<file path="config.mk">
export PLATFORM = asap7
export DESIGN_NAME = freq_div_sequencer
export DESIGN_NICKNAME = d
export VERILOG_FILES = /design/src/rtl/freq_div_sequencer.sv
export SDC_FILE = /design/constraint.sdc
export NUM_CORES = 1
export LEC_CHECK = 0
export BUFFER_PORTS_ARGS = -buffer_cell BUFx4_ASAP7_75t_R
export CORE_MARGIN = 2.5
export CORE_UTILIZATION = 50
export CORNER = BC
export DETAILED_ROUTE_END_ITERATION = 7
export GPL_TIMING_DRIVEN = 0
export PLACE_DENSITY = 0.78
export SLEW_MARGIN = 20
export SYNTH_ARGS = -nofsm -noshare
export SYNTH_HDL_FRONTEND = slang
export SYNTH_SLANG_ARGS = --single-unit
</file>
<file path="constraint.sdc">
# times in ps, capacitances in fF
create_clock -name Clk -period 335 [get_ports Clk]
set_input_delay 50.25 -clock Clk [delete_from_list [all_inputs] [get_ports Clk]]
set_output_delay 50.25 -clock Clk [all_outputs]
set_load 5 [all_outputs]
</file>
<file path="src/rtl/freq_div_sequencer.sv">
// freq_div_sequencer: arbitrates divide-value requests from several clients and
// reprograms one frequency divider safely (stop, load, restart, ack).
// All divider-facing outputs are registered and follow the state by one cycle.
//
//   state   | meaning
//   --------+-------------------------------------------------------------
//   S_IDLE  | waiting for a request; arbitration happens here
//   S_DRAIN | divider held disabled for DRAIN_CYCLES before the load
//   S_LOAD  | divider disabled, ConfigDiv pulsed with the latched value
//   S_START | divider re-enabled with the new value
//   S_ACK   | winner acknowledged, round-robin pointer advanced
module freq_div_sequencer #(
  parameter int NREQ         = 4,
  parameter int WIDTH        = 32,
  parameter int DRAIN_CYCLES = 2,
  localparam int IW          = $clog2(NREQ)
) (
  input  logic                   Clk,
  input  logic                   Reset,
  input  logic [NREQ-1:0]        Req,
  input  logic [NREQ*WIDTH-1:0]  ReqDiv,
  input  logic                   Stop,
  output logic [NREQ-1:0]        Ack,
  output logic [WIDTH-1:0]       DivDin,
  output logic                   DivConfig,
  output logic                   DivEnable,
  output logic [WIDTH-1:0]       CurDiv,
  output logic [IW-1:0]          Owner,
  output logic                   Busy
);

  localparam int CW = (DRAIN_CYCLES > 1) ? $clog2(DRAIN_CYCLES) : 1;
  localparam logic [CW-1:0] DRAIN_LOAD = CW'((DRAIN_CYCLES > 0) ? DRAIN_CYCLES - 1 : 0);

  typedef enum logic [2:0] {
    S_IDLE  = 3'd0,
    S_DRAIN = 3'd1,
    S_LOAD  = 3'd2,
    S_START = 3'd3,
    S_ACK   = 3'd4
  } state_t;

  state_t            state, state_nxt;
  logic [IW-1:0]     ptr;
  logic [IW-1:0]     winner;
  logic [WIDTH-1:0]  latched;
  logic [CW-1:0]     drain_cnt;

  logic              pick_vld;
  logic [IW-1:0]     pick_idx;
  logic [WIDTH-1:0]  pick_div;
  logic              fast;
  logic              grant;

  logic [NREQ-1:0]   ack_d;
  logic [WIDTH-1:0]  din_d;
  logic              config_d;
  logic              enable_d;
  logic [WIDTH-1:0]  cur_d;
  logic [IW-1:0]     owner_d;

  // Round-robin pick: first requester at or after the pointer, wrapping.
  // Descending scan so the smallest offset from the pointer wins.
  always_comb begin
    pick_vld = 1'b0;
    pick_idx = '0;
    for (int k = NREQ - 1; k >= 0; k--) begin
      if (Req[(int'(ptr) + k) % NREQ]) begin
        pick_vld = 1'b1;
        pick_idx = IW'((int'(ptr) + k) % NREQ);
      end
    end
  end

  assign pick_div = ReqDiv[int'(pick_idx)*WIDTH +: WIDTH];
  // Same value already running: skip the reprogram entirely.
  assign fast     = DivEnable && (pick_div == CurDiv);
  assign grant    = (state == S_IDLE) && !Stop && pick_vld;
  assign Busy     = (state != S_IDLE);

  // State register.
  always_ff @(posedge Clk or posedge Reset) begin
    if (Reset) state <= S_IDLE;
    else       state <= state_nxt;
  end

  // Next-state logic; Stop aborts any sequence that has not reached ACK.
  always_comb begin
    state_nxt = state;
    case (state)
      S_IDLE: begin
        if (grant) begin
          if (fast)                   state_nxt = S_ACK;
          else if (DRAIN_CYCLES == 0) state_nxt = S_LOAD;
          else                        state_nxt = S_DRAIN;
        end
      end
      S_DRAIN: begin
        if (Stop)                state_nxt = S_IDLE;
        else if (drain_cnt == 0) state_nxt = S_LOAD;
      end
      S_LOAD:  state_nxt = Stop ? S_IDLE : S_START;
      S_START: state_nxt = Stop ? S_IDLE : S_ACK;
      S_ACK:   state_nxt = S_IDLE;
      default: state_nxt = S_IDLE;
    endcase
  end

  // Grant latch, drain down-counter and round-robin pointer.
  always_ff @(posedge Clk or posedge Reset) begin
    if (Reset) begin
      winner    <= '0;
      latched   <= '0;
      drain_cnt <= '0;
      ptr       <= '0;
    end else begin
      if (grant) begin
        winner    <= pick_idx;
        latched   <= pick_div;
        drain_cnt <= DRAIN_LOAD;
      end else if (state == S_DRAIN && drain_cnt != 0) begin
        drain_cnt <= drain_cnt - 1'b1;
      end
      if (state == S_ACK) ptr <= IW'((int'(winner) + 1) % NREQ);
    end
  end

  // Output decode; Stop overrides the divider controls in every state.
  always_comb begin
    ack_d    = '0;
    din_d    = DivDin;
    config_d = 1'b0;
    enable_d = DivEnable;
    cur_d    = CurDiv;
    owner_d  = Owner;
    case (state)
      S_DRAIN: enable_d = 1'b0;
      S_LOAD: begin
        enable_d = 1'b0;
        config_d = 1'b1;
        din_d    = latched;
      end
      S_START: begin
        enable_d = 1'b1;
        cur_d    = latched;
      end
      S_ACK: begin
        ack_d[winner] = 1'b1;
        owner_d       = winner;
      end
      default: ;
    endcase
    if (Stop) begin
      enable_d = 1'b0;
      config_d = 1'b0;
      din_d    = DivDin;
    end
  end

  // Registered outputs so the divider sees glitch-free controls.
  always_ff @(posedge Clk or posedge Reset) begin
    if (Reset) begin
      Ack       <= '0;
      DivDin    <= '0;
      DivConfig <= 1'b0;
      DivEnable <= 1'b0;
      CurDiv    <= '0;
      Owner     <= '0;
    end else begin
      Ack       <= ack_d;
      DivDin    <= din_d;
      DivConfig <= config_d;
      DivEnable <= enable_d;
      CurDiv    <= cur_d;
      Owner     <= owner_d;
    end
  end

endmodule

</file>
==> summary.txt, run 1 <==
Setup path
  • Maximum fanout count along the critical path: 10
  • Data arrival time of the critical path: between 300 and 400 ps
  • Number of cells on the worst reg-to-reg path: 10
  • Required time of the critical path: just under 400 ps
  • WS Path Type: flip-flop to flip-flop
  • Startpoint types: flip-flop
  • Worst reg2reg setup slack: -9 ps
  • RR Endpoint: state[0]$_DFFE_PP0P_
  • Worst r2r src: ptr[1]$_DFFE_PP0P_
  • Crit end category: flip-flop

Clock network
  • H-Tree Level Count: 3
  • Number of CTS-inserted buffers: 9
  • Root buffer cell: BUFx4_ASAP7_75t_R
  • Total of hold buffers inserted after clock tree synthesis: 0
  • Clock network latency to the later pin of the worst-skew pair: roughly 55 ps
  • Clock sink count: roughly 110
  • Clock-pin slew on the worst setup and hold paths: 31 ps
  • CTS tree: done
  • Clock tree buffer depth: 2

Floorplanning
  • Die outline width: between 20 and 25 µm
  • Y dimension of the die: around 20 µm
  • I/O pins: 208
  • Number of cell rows: 54
  • Area enclosed by the die boundary: 401 µm²
  • Core Region: around 220 µm²
  • Initial Util: 51.7%

Cells and area
  • Fin nets: 1300
  • Fillcell total: 1224
  • Finished Layout Cells: 1278
  • FF/Latch Area: 42.5 µm²
  • Area of the multi-input gates: between 60 and 70 µm²
  • Layout area overhead: 32.3%
  • Share of post-route cells with drive strength above 1: between 40% and 50%
  • Number of diodes: 0

Yosys
  • Synth top cells by count: DFFASRHQNx1_ASAP7_75t_R (112), INVx1_ASAP7_75t_R (108), OA21x2_ASAP7_75t_R (92), NAND2x1_ASAP7_75t_R (70), AND4x1_ASAP7_75t_R (61)
  • Top post-synthesis cells by area: DFFASRHQNx1_ASAP7_75t_R (38%), OA21x2_ASAP7_75t_R (8.3%), AND4x1_ASAP7_75t_R (5.5%), NAND2x1_ASAP7_75t_R (5.4%), OA31x2_ASAP7_75t_R (4.5%)
  • Flip-flop and latch count after synthesis: around 110
  • Post-synthesis async set-or-reset flop share: 100%
  • Most instantiated flip-flop cell in the synthesis netlist: DFFASRHQNx1_ASAP7_75t_R
  • Share of Yosys cell area claimed by the top area cell type: a little under two fifths
  • Sequential fraction of the synthesis area: between 30% and 40%
  • Cell with the most instances after synthesis: DFFASRHQNx1_ASAP7_75t_R
  • Cell accounting for the most synthesized area: DFFASRHQNx1_ASAP7_75t_R
  • Post-Synthesis Cell Area: 113 µm²
  • Synth warnings: 1
  • Count of distinct cell types in the synthesized netlist: 36
  • Synth Instances: between 800 and 900
  • Average instance area after synthesis: ~0.14 µm²

STA
  • Smallest hold slack: approximately 5.9 ps
  • Portion of the clock cycle consumed by the worst path in the final layout: 103%
  • Number of max-slew violations in the final report: 0
  • Setup skew after layout: ~6.9 ps
  • Hold Violations, Final: 0
  • Final critical-path setup slack: -8.74 ps
  • Least-Margin Pin Slew: between 60 and 70 ps
  • RSZ-0062 raised after global routing: true
  • Final count of negative-setup-slack endpoints: 2
  • Max Clock Freq: around 2900 MHz
  • Tightest slew margin relative to the limit: roughly four fifths
  • Min Clock Period, post-route: 344 ps

Place
  • Number of cells after detailed placement: between 1000 and 1500
  • HPWL after DPL: approximately 2.9 mm
  • Post-placement worst setup slack: -35.5 ps
  • GP Congestion: approximately 0.6
  • I/O Buffers: around 200

Routing
  • Sum of routed wire segments on M2: 1.11 mm
  • Remaining antenna violation count: 0
  • Routed vias/inst: roughly 7.7
  • Total routed wirelength: between 3 and 4 mm
  • M3 Routed Length: around 1.6 mm
  • M4 wire len: between 600 and 700 µm
  • Wire per inst: just under 3 µm
  • TritonRoute pass-1 iters: 4
  • Iter 0 DRT Violations: 312
  • Number of vias after detailed routing: around 9800
  • Number of remaining DRC errors: 0

Hold path
  • Hold Path Cell Cnt: 2
  • End point of the worst hold path: DivEnable$_DFFE_PP0P_
  • Worst Min Path Start: Stop
  • Type of the tightest min-delay check: primary input to flip-flop

Power and ir drop
  • Leakage power: approximately 80 nW
  • Total power of the final layout: between 3 and 4 mW
  • Cell Pwr Density: ~26000 mW/mm²
  • Worst IR Drop VDD: about 7.4 mV

Global routing
  • Vias in the first global route: around 8600
  • Total track usage: a little over a tenth
  • First-pass GRT wire length: 5.25 mm
  • Remaining Overflow, GRT: 0
  • Largest net degree at the start of global routing: 50

Flow run
  • Maximum capacitance violations: 0

Status
  • Failing checks: setup timing
  • Status: complete, but fails checks
[registers in the layout, indices dropped and copies added (netlist names)]
signal	count
DivEnable	1
latched	32
state	3
DivConfig	1
winner	2
DivDin	32
Ack	4
ptr	2
Owner	2
CurDiv	32
drain_cnt	1
[worst max-delay path by stage]
stage                  startpoint                    to  slack, ps  cells past startpoint
2_1_floorplan              Req[0]  state[0]$_DFFE_PP0P_         10                     12
3_3_place_gp               Req[3]  state[0]$_DFFE_PP0P_        -33                     11
3_5_place_dp               Req[3]  state[0]$_DFFE_PP0P_        -36                     11
4_1_cts        ptr[1]$_DFFE_PP0P_  state[0]$_DFFE_PP0P_         -8                     11
5_1_grt        ptr[1]$_DFFE_PP0P_  state[0]$_DFFE_PP0P_        -11                     11
6_report       ptr[1]$_DFFE_PP0P_  state[0]$_DFFE_PP0P_         -9                     10
[layer usage]
layer | track usage [%] | up-vias
M1 | - | 3480
M2 | 22.4 | 5228
M5 | 5.91 | 2
M4 | 5.08 | 161
M3 | 19.3 | 932
M6 | 0 | 0
M7 | 0 | -
[final cells by class]
cell class | count | share of cell area [%]
tie cells | 112 | 3.28
well taps | 108 | 2.11
flip-flops and latches | 112 | 28.5
repair buffers | 232 | 16.4
plain buffers | 65 | 4.11
clock buffers | 9 | 0.616
inverters | 108 | 3.20
clock inverters | 7 | 1.27
multi-input cells | 525 | 40.5
[kinds of logic after synthesis]
group / share of synthesized area (%)
buffers and inverters: 8.75
flip-flops: 37.7
XOR/XNOR: 1.56
other: 0.0388
AO/OA/AOI/OAI: 29.2
AND/OR/NAND/NOR: 22.8
[stage by stage]
stage	setup TNS (ps)	utilization [%]	instance area (µm²)
2_1_floorplan	0	-	118
3_3_place_gp	-116	65.0	142
3_5_place_dp	-67.6	65.3	142
4_1_cts	-14.0	67.1	146
5_1_grt	-20.1	68.4	149
6_report	-14.7	68.4	149
[power by group]
group / leakage, nW / internal, mW / switching, mW / total [mW]
Combinational: 65.7 / 1.23 / 1.31 / 2.54
Sequential: 13.2 / 0.862 / 0.217 / 1.08
Clock: 1.48 / 0.0913 / 0.211 / 0.302
[layout by cell type (no fill, tap or decap), types with 10 or more instances in the layout]
cell type | Yosys | final
OA211x2_ASAP7_75t_R | 12 | 12
BUFx2_ASAP7_75t_R | 55 | 38
AOI21x1_ASAP7_75t_R | 17 | 17
OA21x2_ASAP7_75t_R | 92 | 92
XNOR2x2_ASAP7_75t_R | 10 | 10
AND4x1_ASAP7_75t_R | 61 | 61
BUFx4_ASAP7_75t_R | 0 | 215
AOI211x1_ASAP7_75t_R | 24 | 24
AND3x1_ASAP7_75t_R | 20 | 19
AO211x2_ASAP7_75t_R | 10 | 10
OR3x1_ASAP7_75t_R | 46 | 45
BUFx3_ASAP7_75t_R | 7 | 29
INVx1_ASAP7_75t_R | 108 | 106
NOR3x1_ASAP7_75t_R | 20 | 20
OAI21x1_ASAP7_75t_R | 19 | 19
TIEHIx1_ASAP7_75t_R | 1 | 112
OA31x2_ASAP7_75t_R | 23 | 23
OR4x1_ASAP7_75t_R | 15 | 14
DFFASRHQNx1_ASAP7_75t_R | 112 | 112
NAND2x1_ASAP7_75t_R | 70 | 70
AO21x1_ASAP7_75t_R | 37 | 33
BUFx6f_ASAP7_75t_R | 2 | 11
[timing repair]
action	in CTS	in global routing
gates cloned	0	1
endpoints found under the setup margin	2	2
resized for setup	20	38
setup buffers	5	18
pin swaps	6	22
[critical path, cell delays in order (launching register included)]
cell and delay (ps):
DFFASRHQNx1_ASAP7_75t_R 62, BUFx3_ASAP7_75t_R 21, OR4x2_ASAP7_75t_R 39, BUFx3_ASAP7_75t_R 26
AND4x1_ASAP7_75t_R 19, OA211x2_ASAP7_75t_R 23, OR4x1_ASAP7_75t_R 27, OR4x1_ASAP7_75t_R 28
OR5x1_ASAP7_75t_R 33, OR5x1_ASAP7_75t_R 28, OA211x2_ASAP7_75t_R 27
Note: power is estimated with default switching activity, not from simulation.
==> run 2: changes to the inputs <==
--- a/config.mk
+++ b/config.mk
@@ -7,11 +7,12 @@
 export LEC_CHECK = 0
 export BUFFER_PORTS_ARGS = -buffer_cell BUFx4_ASAP7_75t_R
 export CORE_MARGIN = 2.5
-export CORE_UTILIZATION = 50
+export CORE_UTILIZATION = 40
 export CORNER = BC
 export DETAILED_ROUTE_END_ITERATION = 7
 export GPL_TIMING_DRIVEN = 0
-export PLACE_DENSITY = 0.78
+export MAX_ROUTING_LAYER = M5
+export PLACE_DENSITY = 0.65
 export SLEW_MARGIN = 20
 export SYNTH_ARGS = -nofsm -noshare
 export SYNTH_HDL_FRONTEND = slang
==> run 2 against run 1 <==
Compared with the run above:
- the run still ends with setup timing unresolved
- largest cell class unchanged
- critical path type unchanged
- clock power hardly changed
- power is 1.9% lower
- sequential cell count stayed put
==> summary.txt, run 2 (synthesis gave the netlist of run 1 again) <==
Status
  • Status: complete, but fails checks
  • Failing checks: setup timing

Global routing
  • First-pass GRT wire length: approximately 5.5 mm
  • Total track usage: 12.5%
  • Remaining Overflow, GRT: 0
  • Largest net degree at the start of global routing: 46
  • Vias in the first global route: between 8000 and 9000

STA
  • Least-Margin Pin Slew: 101 ps
  • Number of max-slew violations in the final report: 0
  • Final critical-path setup slack: -7.49 ps
  • Max Clock Freq: between 2000 and 3000 MHz
  • Setup skew after layout: around 4.2 ps
  • Smallest hold slack: roughly 7.0 ps
  • Portion of the clock cycle consumed by the worst path in the final layout: 102%
  • Min Clock Period, post-route: roughly 340 ps
  • Tightest slew margin relative to the limit: roughly two thirds
  • Hold Violations, Final: 0
  • RSZ-0062 raised after global routing: true
  • Final count of negative-setup-slack endpoints: 2

Cells and area
  • Most used cells in the layout excluding fill and tap cells: BUFx4_ASAP7_75t_R (215), DFFASRHQNx1_ASAP7_75t_R (112), TIEHIx1_ASAP7_75t_R (112), INVx1_ASAP7_75t_R (106), OA21x2_ASAP7_75t_R (92)
  • Number of diodes: 0
  • Share of post-route cells with drive strength above 1: between 40% and 50%
  • Regs by FF count: CurDiv (32), DivDin (32), latched (32)
  • Most common cell after layout, fill and taps aside: BUFx4_ASAP7_75t_R
  • Layout area overhead: 29.7%
  • Fin nets: between 1000 and 1500

Clock network
  • Clock sink count: about 110
  • Root buffer cell: BUFx4_ASAP7_75t_R
  • Clock network latency to the later pin of the worst-skew pair: about 53 ps
  • Total of hold buffers inserted after clock tree synthesis: 0
  • H-Tree Level Count: 3
  • Clock tree buffer depth: 2
  • Clock-pin slew on the worst setup and hold paths: around 25 ps
  • CTS tree: done
  • Number of CTS-inserted buffers: 9

Power and ir drop
  • Total power of the final layout: 3.84 mW
  • Worst IR Drop VDD: 5.84 mV
  • Leakage power: roughly 77 nW
  • Cell Pwr Density: 26300 mW/mm²

Routing
  • Iter 0 DRT Violations: 250
  • Wire per inst: 3.04 µm
  • Total routed wirelength: ~3.9 mm
  • Routed vias/inst: 7.51
  • Number of remaining DRC errors: 0
  • Number of vias after detailed routing: around 9600
  • Remaining antenna violation count: 0
  • TritonRoute pass-1 iters: 3

Floorplanning
  • Initial Util: around two fifths
  • Core Region: about 280 µm²
  • Y dimension of the die: about 22 µm
  • Number of cell rows: 61
  • I/O pins: ~210
  • Die outline width: about 22 µm
  • Area enclosed by the die boundary: around 470 µm²

Setup path
  • CP max-delay cell: DFFASRHQNx1_ASAP7_75t_R
  • Startpoint types: flip-flop
  • Ordered cell list for the critical path: AND3x1, AO221x1, OR3x2, BUFx6f, BUFx12f, AO211x2, AO33x2, OR4x1, OR5x1, OR5x1, OA211x2
  • Crit end category: flip-flop
  • WS Path Type: flip-flop to flip-flop
  • Critical Path Most Common Cell: OR5x1_ASAP7_75t_R
  • Dominant delay contributor by cell family on the critical path: simple AND/OR/NAND/NOR gates
  • Data arrival time of the critical path: between 300 and 400 ps
  • CP Buf/Inv Count: 2
  • Slowest stage delay, CP: 59 ps
  • Required time of the critical path: between 300 and 400 ps
  • Maximum fanout count along the critical path: 7

Hold path
  • Type of the tightest min-delay check: primary input to flip-flop

Place
  • GP Congestion: between 0.6 and 0.7
  • I/O Buffers: ~200
  • HPWL after DPL: between 3 and 4 mm

Flow run
  • Maximum capacitance violations: 0
-- run 2: timing repair --
item                                    4_1_cts  5_1_grt
endpoints found under the setup margin        2        2
pin swaps                                     5        5
cloned                                        0        0
resized for setup                            13        5
setup buffers                                 4        4
-- run 2: cell type report --
cell class	count	area (µm²)
fill	1564	129
multi-input combinational	525	60.4
sequential	112	42.5
timing repair buffer	216	22.6
buffer	66	5.51
tie	112	4.90
inverter	108	4.77
tap	122	3.56
clock buffer	11	1.33
clock inverter	5	0.744
-- run 2: path summary, 6_finish.rpt --
path	startpoint	end	slack, ps	depth (start not counted)
max reg2reg	ptr[1]$_DFFE_PP0P_	state[0]$_DFFE_PP0P_	-7	11
min reg2reg	latched[1]$_DFFE_PP0P_	latched[1]$_DFFE_PP0P_	44	1
min in group asynchronous	Reset	DivDin[11]$_DFFE_PP0P_	12	2
max	ptr[1]$_DFFE_PP0P_	state[0]$_DFFE_PP0P_	-7	11
min	Stop	DivEnable$_DFFE_PP0P_	7	2
max in group asynchronous	Reset	Owner[0]$_DFFE_PP0P_	248	3
-- run 2: worst reg2reg max path, delay by kind of cell, from the launching register on --
kind            cells  stage delay, ps
flops               1              59
simple gates        5             142
buf+inv             2              36
compound gates      4             104
-- run 2: through the flow --
stage          worst slack, ps  std cells  instance area [µm²]  setup TNS, ps  util (%)
6_report                 -7.49       1277                  146          -13.1      53.1
5_1_grt                  -12.2       1277                  146          -21.1      53.1
4_1_cts                  -6.86       1273                  146          -10.9      52.9
3_5_place_dp             -43.4       1253                  143          -83.2      51.8
3_3_place_gp             -43.9       1251                  142           -467      51.6
2_1_floorplan             9.92        923                  118              0         -
-- run 2: per-layer routing --
layer  track usage (%)  vias to the layer above  wire [µm]
M1                   -                     3450          -
M7                   -                        -          0
M2                21.1                     5303       1430
M5                4.07                        0        263
M6                   -                        0          0
M4                4.45                      133        492
M3                17.6                      710       1690
-- run 2: report_power, final --
part	switching [mW]	internal [mW]
Combinational	1.30	1.17
Clock	0.188	0.112
Sequential	0.215	0.862
==> run 3: changes to the inputs <==
--- a/config.mk
+++ b/config.mk
@@ -12,7 +12,7 @@
 export DETAILED_ROUTE_END_ITERATION = 7
 export GPL_TIMING_DRIVEN = 0
 export MAX_ROUTING_LAYER = M5
-export PLACE_DENSITY = 0.65
+export PLACE_DENSITY = 0.63
 export SLEW_MARGIN = 20
 export SYNTH_ARGS = -nofsm -noshare
 export SYNTH_HDL_FRONTEND = slang
==> constraint.sdc (replaced) <==
# times in ps, capacitances in fF
create_clock -name Clk -period 400 [get_ports Clk]
set_input_delay 60 -clock Clk [delete_from_list [all_inputs] [get_ports Clk]]
set_output_delay 60 -clock Clk [all_outputs]
set_load 5 [all_outputs]
==> run 3 against run 2 <==
Compared with the run above:
- the flow now finishes without violations
- critical path depth fell by 1
- critical endpoint unchanged
- die area did not move
- hold slack improved by 9.2 ps
- combinational power down 17%
- sequential share of layout area increased by 0.25 points
- critical path type unchanged
- power down 17%
- fmax decreased by 8.4%
- sequential power fell by 17%
==> summary.txt, run 3 (synthesis gave the netlist of run 1 again) <==
Setup path
  • RR Endpoint: state[0]$_DFFE_PP0P_
  • Startpoint types: flip-flop
  • Crit end category: flip-flop
  • Maximum fanout count along the critical path: 10
  • Worst r2r src: ptr[1]$_DFFE_PP0P_
  • Number of cells on the worst reg-to-reg path: 10
  • WS Path Type: flip-flop to flip-flop
  • Worst reg2reg setup slack: around 26 ps
  • Required time of the critical path: 449 ps
  • Data arrival time of the critical path: around 420 ps

STA
  • Tightest slew margin relative to the limit: around three fifths
  • Final count of negative-setup-slack endpoints: 0
  • Setup skew after layout: 4.54 ps
  • RSZ-0062 raised after global routing: false
  • Max Clock Freq: between 2000 and 3000 MHz
  • Min Clock Period, post-route: 374 ps
  • Smallest hold slack: ~16 ps
  • Number of max-slew violations in the final report: 0
  • Least-Margin Pin Slew: between 100 and 150 ps
  • Portion of the clock cycle consumed by the worst path in the final layout: about 93%
  • Final critical-path setup slack: 26.2 ps
  • Hold Violations, Final: 0
  • Setup TNS Final: 0 ps

Power and ir drop
  • Leakage power: approximately 76 nW
  • Worst IR Drop VDD: between 4 and 5 mV
  • Power share of the clock group: under 10%
  • Flop pwr share: between 20% and 30%
  • Fraction of power consumed by combinational cells: between 60% and 70%
  • Cell Pwr Density: 22000 mW/mm²
  • Cell internal pwr: between 1.5 and 2 mW
  • Switch Pwr: between 1 and 1.5 mW
  • Switching share of total power: around 45%

Cells and area
  • Fillcell total: approximately 1500
  • Most used cells in the layout excluding fill and tap cells: BUFx4_ASAP7_75t_R (215), DFFASRHQNx1_ASAP7_75t_R (112), TIEHIx1_ASAP7_75t_R (112), INVx1_ASAP7_75t_R (107), OA21x2_ASAP7_75t_R (92)
  • Fin nets: ~1300
  • Share of post-route cells with drive strength above 1: around two fifths
  • Regs by FF count: CurDiv (32), DivDin (32), latched (32)
  • Finished Layout Cells: about 1300
  • Final instance area: 145 µm²
  • FF/Latch Area: roughly 42 µm²
  • Number of diodes: 0
  • Area of the multi-input gates: 60.4 µm²
  • Most common cell after layout, fill and taps aside: BUFx4_ASAP7_75t_R
  • Layout area overhead: 28.7%

Floorplanning
  • Number of cell rows: a little over 60
  • Y dimension of the die: between 20 and 25 µm
  • Area enclosed by the die boundary: about 470 µm²
  • Die outline width: around 22 µm
  • Initial Util: about two fifths
  • Core Region: 276 µm²
  • I/O pins: 208

Routing
  • Remaining antenna violation count: 0
  • Iter 0 DRT Violations: between 200 and 250
  • Routed vias/inst: roughly 7.6
  • Wire per inst: between 3 and 4 µm
  • Number of vias after detailed routing: a little under 10000
  • Number of remaining DRC errors: 0
  • Total routed wirelength: 3.93 mm
  • TritonRoute pass-1 iters: 3

Clock network
  • Clock network latency to the later pin of the worst-skew pair: roughly 54 ps
  • Clock-pin slew on the worst setup and hold paths: between 20 and 30 ps
  • Clock tree buffer depth: 2
  • CTS tree: done
  • Root buffer cell: BUFx4_ASAP7_75t_R
  • Buffer count from post-CTS setup fixing: 0
  • Clock sink count: ~110
  • Post-CTS resize count: 0
  • Total of hold buffers inserted after clock tree synthesis: 0
  • Number of CTS-inserted buffers: 9
  • H-Tree Level Count: 3

Place
  • Placed cell area: 143 µm²
  • GP Congestion: ~0.65
  • I/O Buffers: between 200 and 250
  • Number of cells after detailed placement: 1253
  • Post-placement worst setup slack: ~9.8 ps
  • HPWL after DPL: approximately 3.2 mm

Hold path
  • Type of the tightest min-delay check: primary input to flip-flop
  • Worst Min Path Start: Stop
  • End point of the worst hold path: DivEnable$_DFFE_PP0P_
  • Hold Path Cell Cnt: 2

Global routing
  • Global routing M2 resource utilization: between 20% and 30%
  • Total track usage: between 10% and 20%
  • Largest net degree at the start of global routing: 48
  • First-pass GRT wire length: about 5.6 mm
  • Fraction of M4 tracks used by global routing: around 4.5%
  • Vias in the first global route: approximately 8400
  • Remaining Overflow, GRT: 0
  • GRT M3 Usage: approximately 18%
  • Busiest layer in global routing: M2

Status
  • Status: completed

Flow run
  • Maximum capacitance violations: 0
==> run 3: power by group through the flow <==
| stage | Combinational, mW | Clock (mW) | Sequential, mW |
|---|---|---|---|
| finish | 2.04 | 0.247 | 0.901 |
| global route | 2.12 | 0.258 | 0.912 |
| CTS | 2.04 | 0.248 | 0.899 |
| detailed placement | 2.04 | 0 | 0.912 |
| global placement | 2.03 | 0 | 0.918 |
| floorplan | 1.53 | 0 | 0.889 |
==> run 3: through the flow <==
| step | util [%] | total power [mW] |
|---|---|---|
| 4_1_cts | 52.6 | 3.19 |
| 2_1_floorplan | - | 2.42 |
| 3_5_place_dp | 51.8 | 2.95 |
| 3_3_place_gp | 51.6 | 2.94 |
| 5_1_grt | 52.6 | 3.29 |
| 6_report | 52.6 | 3.19 |
==> run 3: worst max-delay path, cell delays in order (launching register included) <==
cell and delay (ps):
DFFASRHQNx1_ASAP7_75t_R 62, AND3x1_ASAP7_75t_R 27, AOI221x1_ASAP7_75t_R 41, BUFx2_ASAP7_75t_R 42
AND4x1_ASAP7_75t_R 21, AOI211x1_ASAP7_75t_R 20, NOR3x1_ASAP7_75t_R 19, OR5x1_ASAP7_75t_R 36
OR5x1_ASAP7_75t_R 35, OR5x1_ASAP7_75t_R 33, OA211x2_ASAP7_75t_R 28
==> run 3: metal layers <==
metal  wire, µm  up-vias
M1            -     3434
M2         1450     5288
M3         1720      772
M4          532      128
M5          228        0
M6            0        0
M7            0        -
==> run 3: worst max path at each step <==
stage | from | end | slack [ps] | depth (start not counted)
6_report | ptr[1]$_DFFE_PP0P_ | state[0]$_DFFE_PP0P_ | 26 | 10
3_5_place_dp | Req[3] | state[0]$_DFFE_PP0P_ | 10 | 11
4_1_cts | ptr[1]$_DFFE_PP0P_ | state[0]$_DFFE_PP0P_ | 35 | 10
5_1_grt | ptr[1]$_DFFE_PP0P_ | state[0]$_DFFE_PP0P_ | 22 | 10
3_3_place_gp | Req[3] | state[0]$_DFFE_PP0P_ | 10 | 11
2_1_floorplan | Req[0] | state[0]$_DFFE_PP0P_ | 65 | 12
==> run 3: layout make-up <==
type	instances	area share, %
plain buffers	66	3.55
repair buffers	208	14.9
well taps	122	2.45
flip-flops and latches	112	29.3
tie cells	112	3.38
multi-input cells	525	41.6
inverters	108	3.28
clock inverters	5	0.673
clock buffers	11	0.844
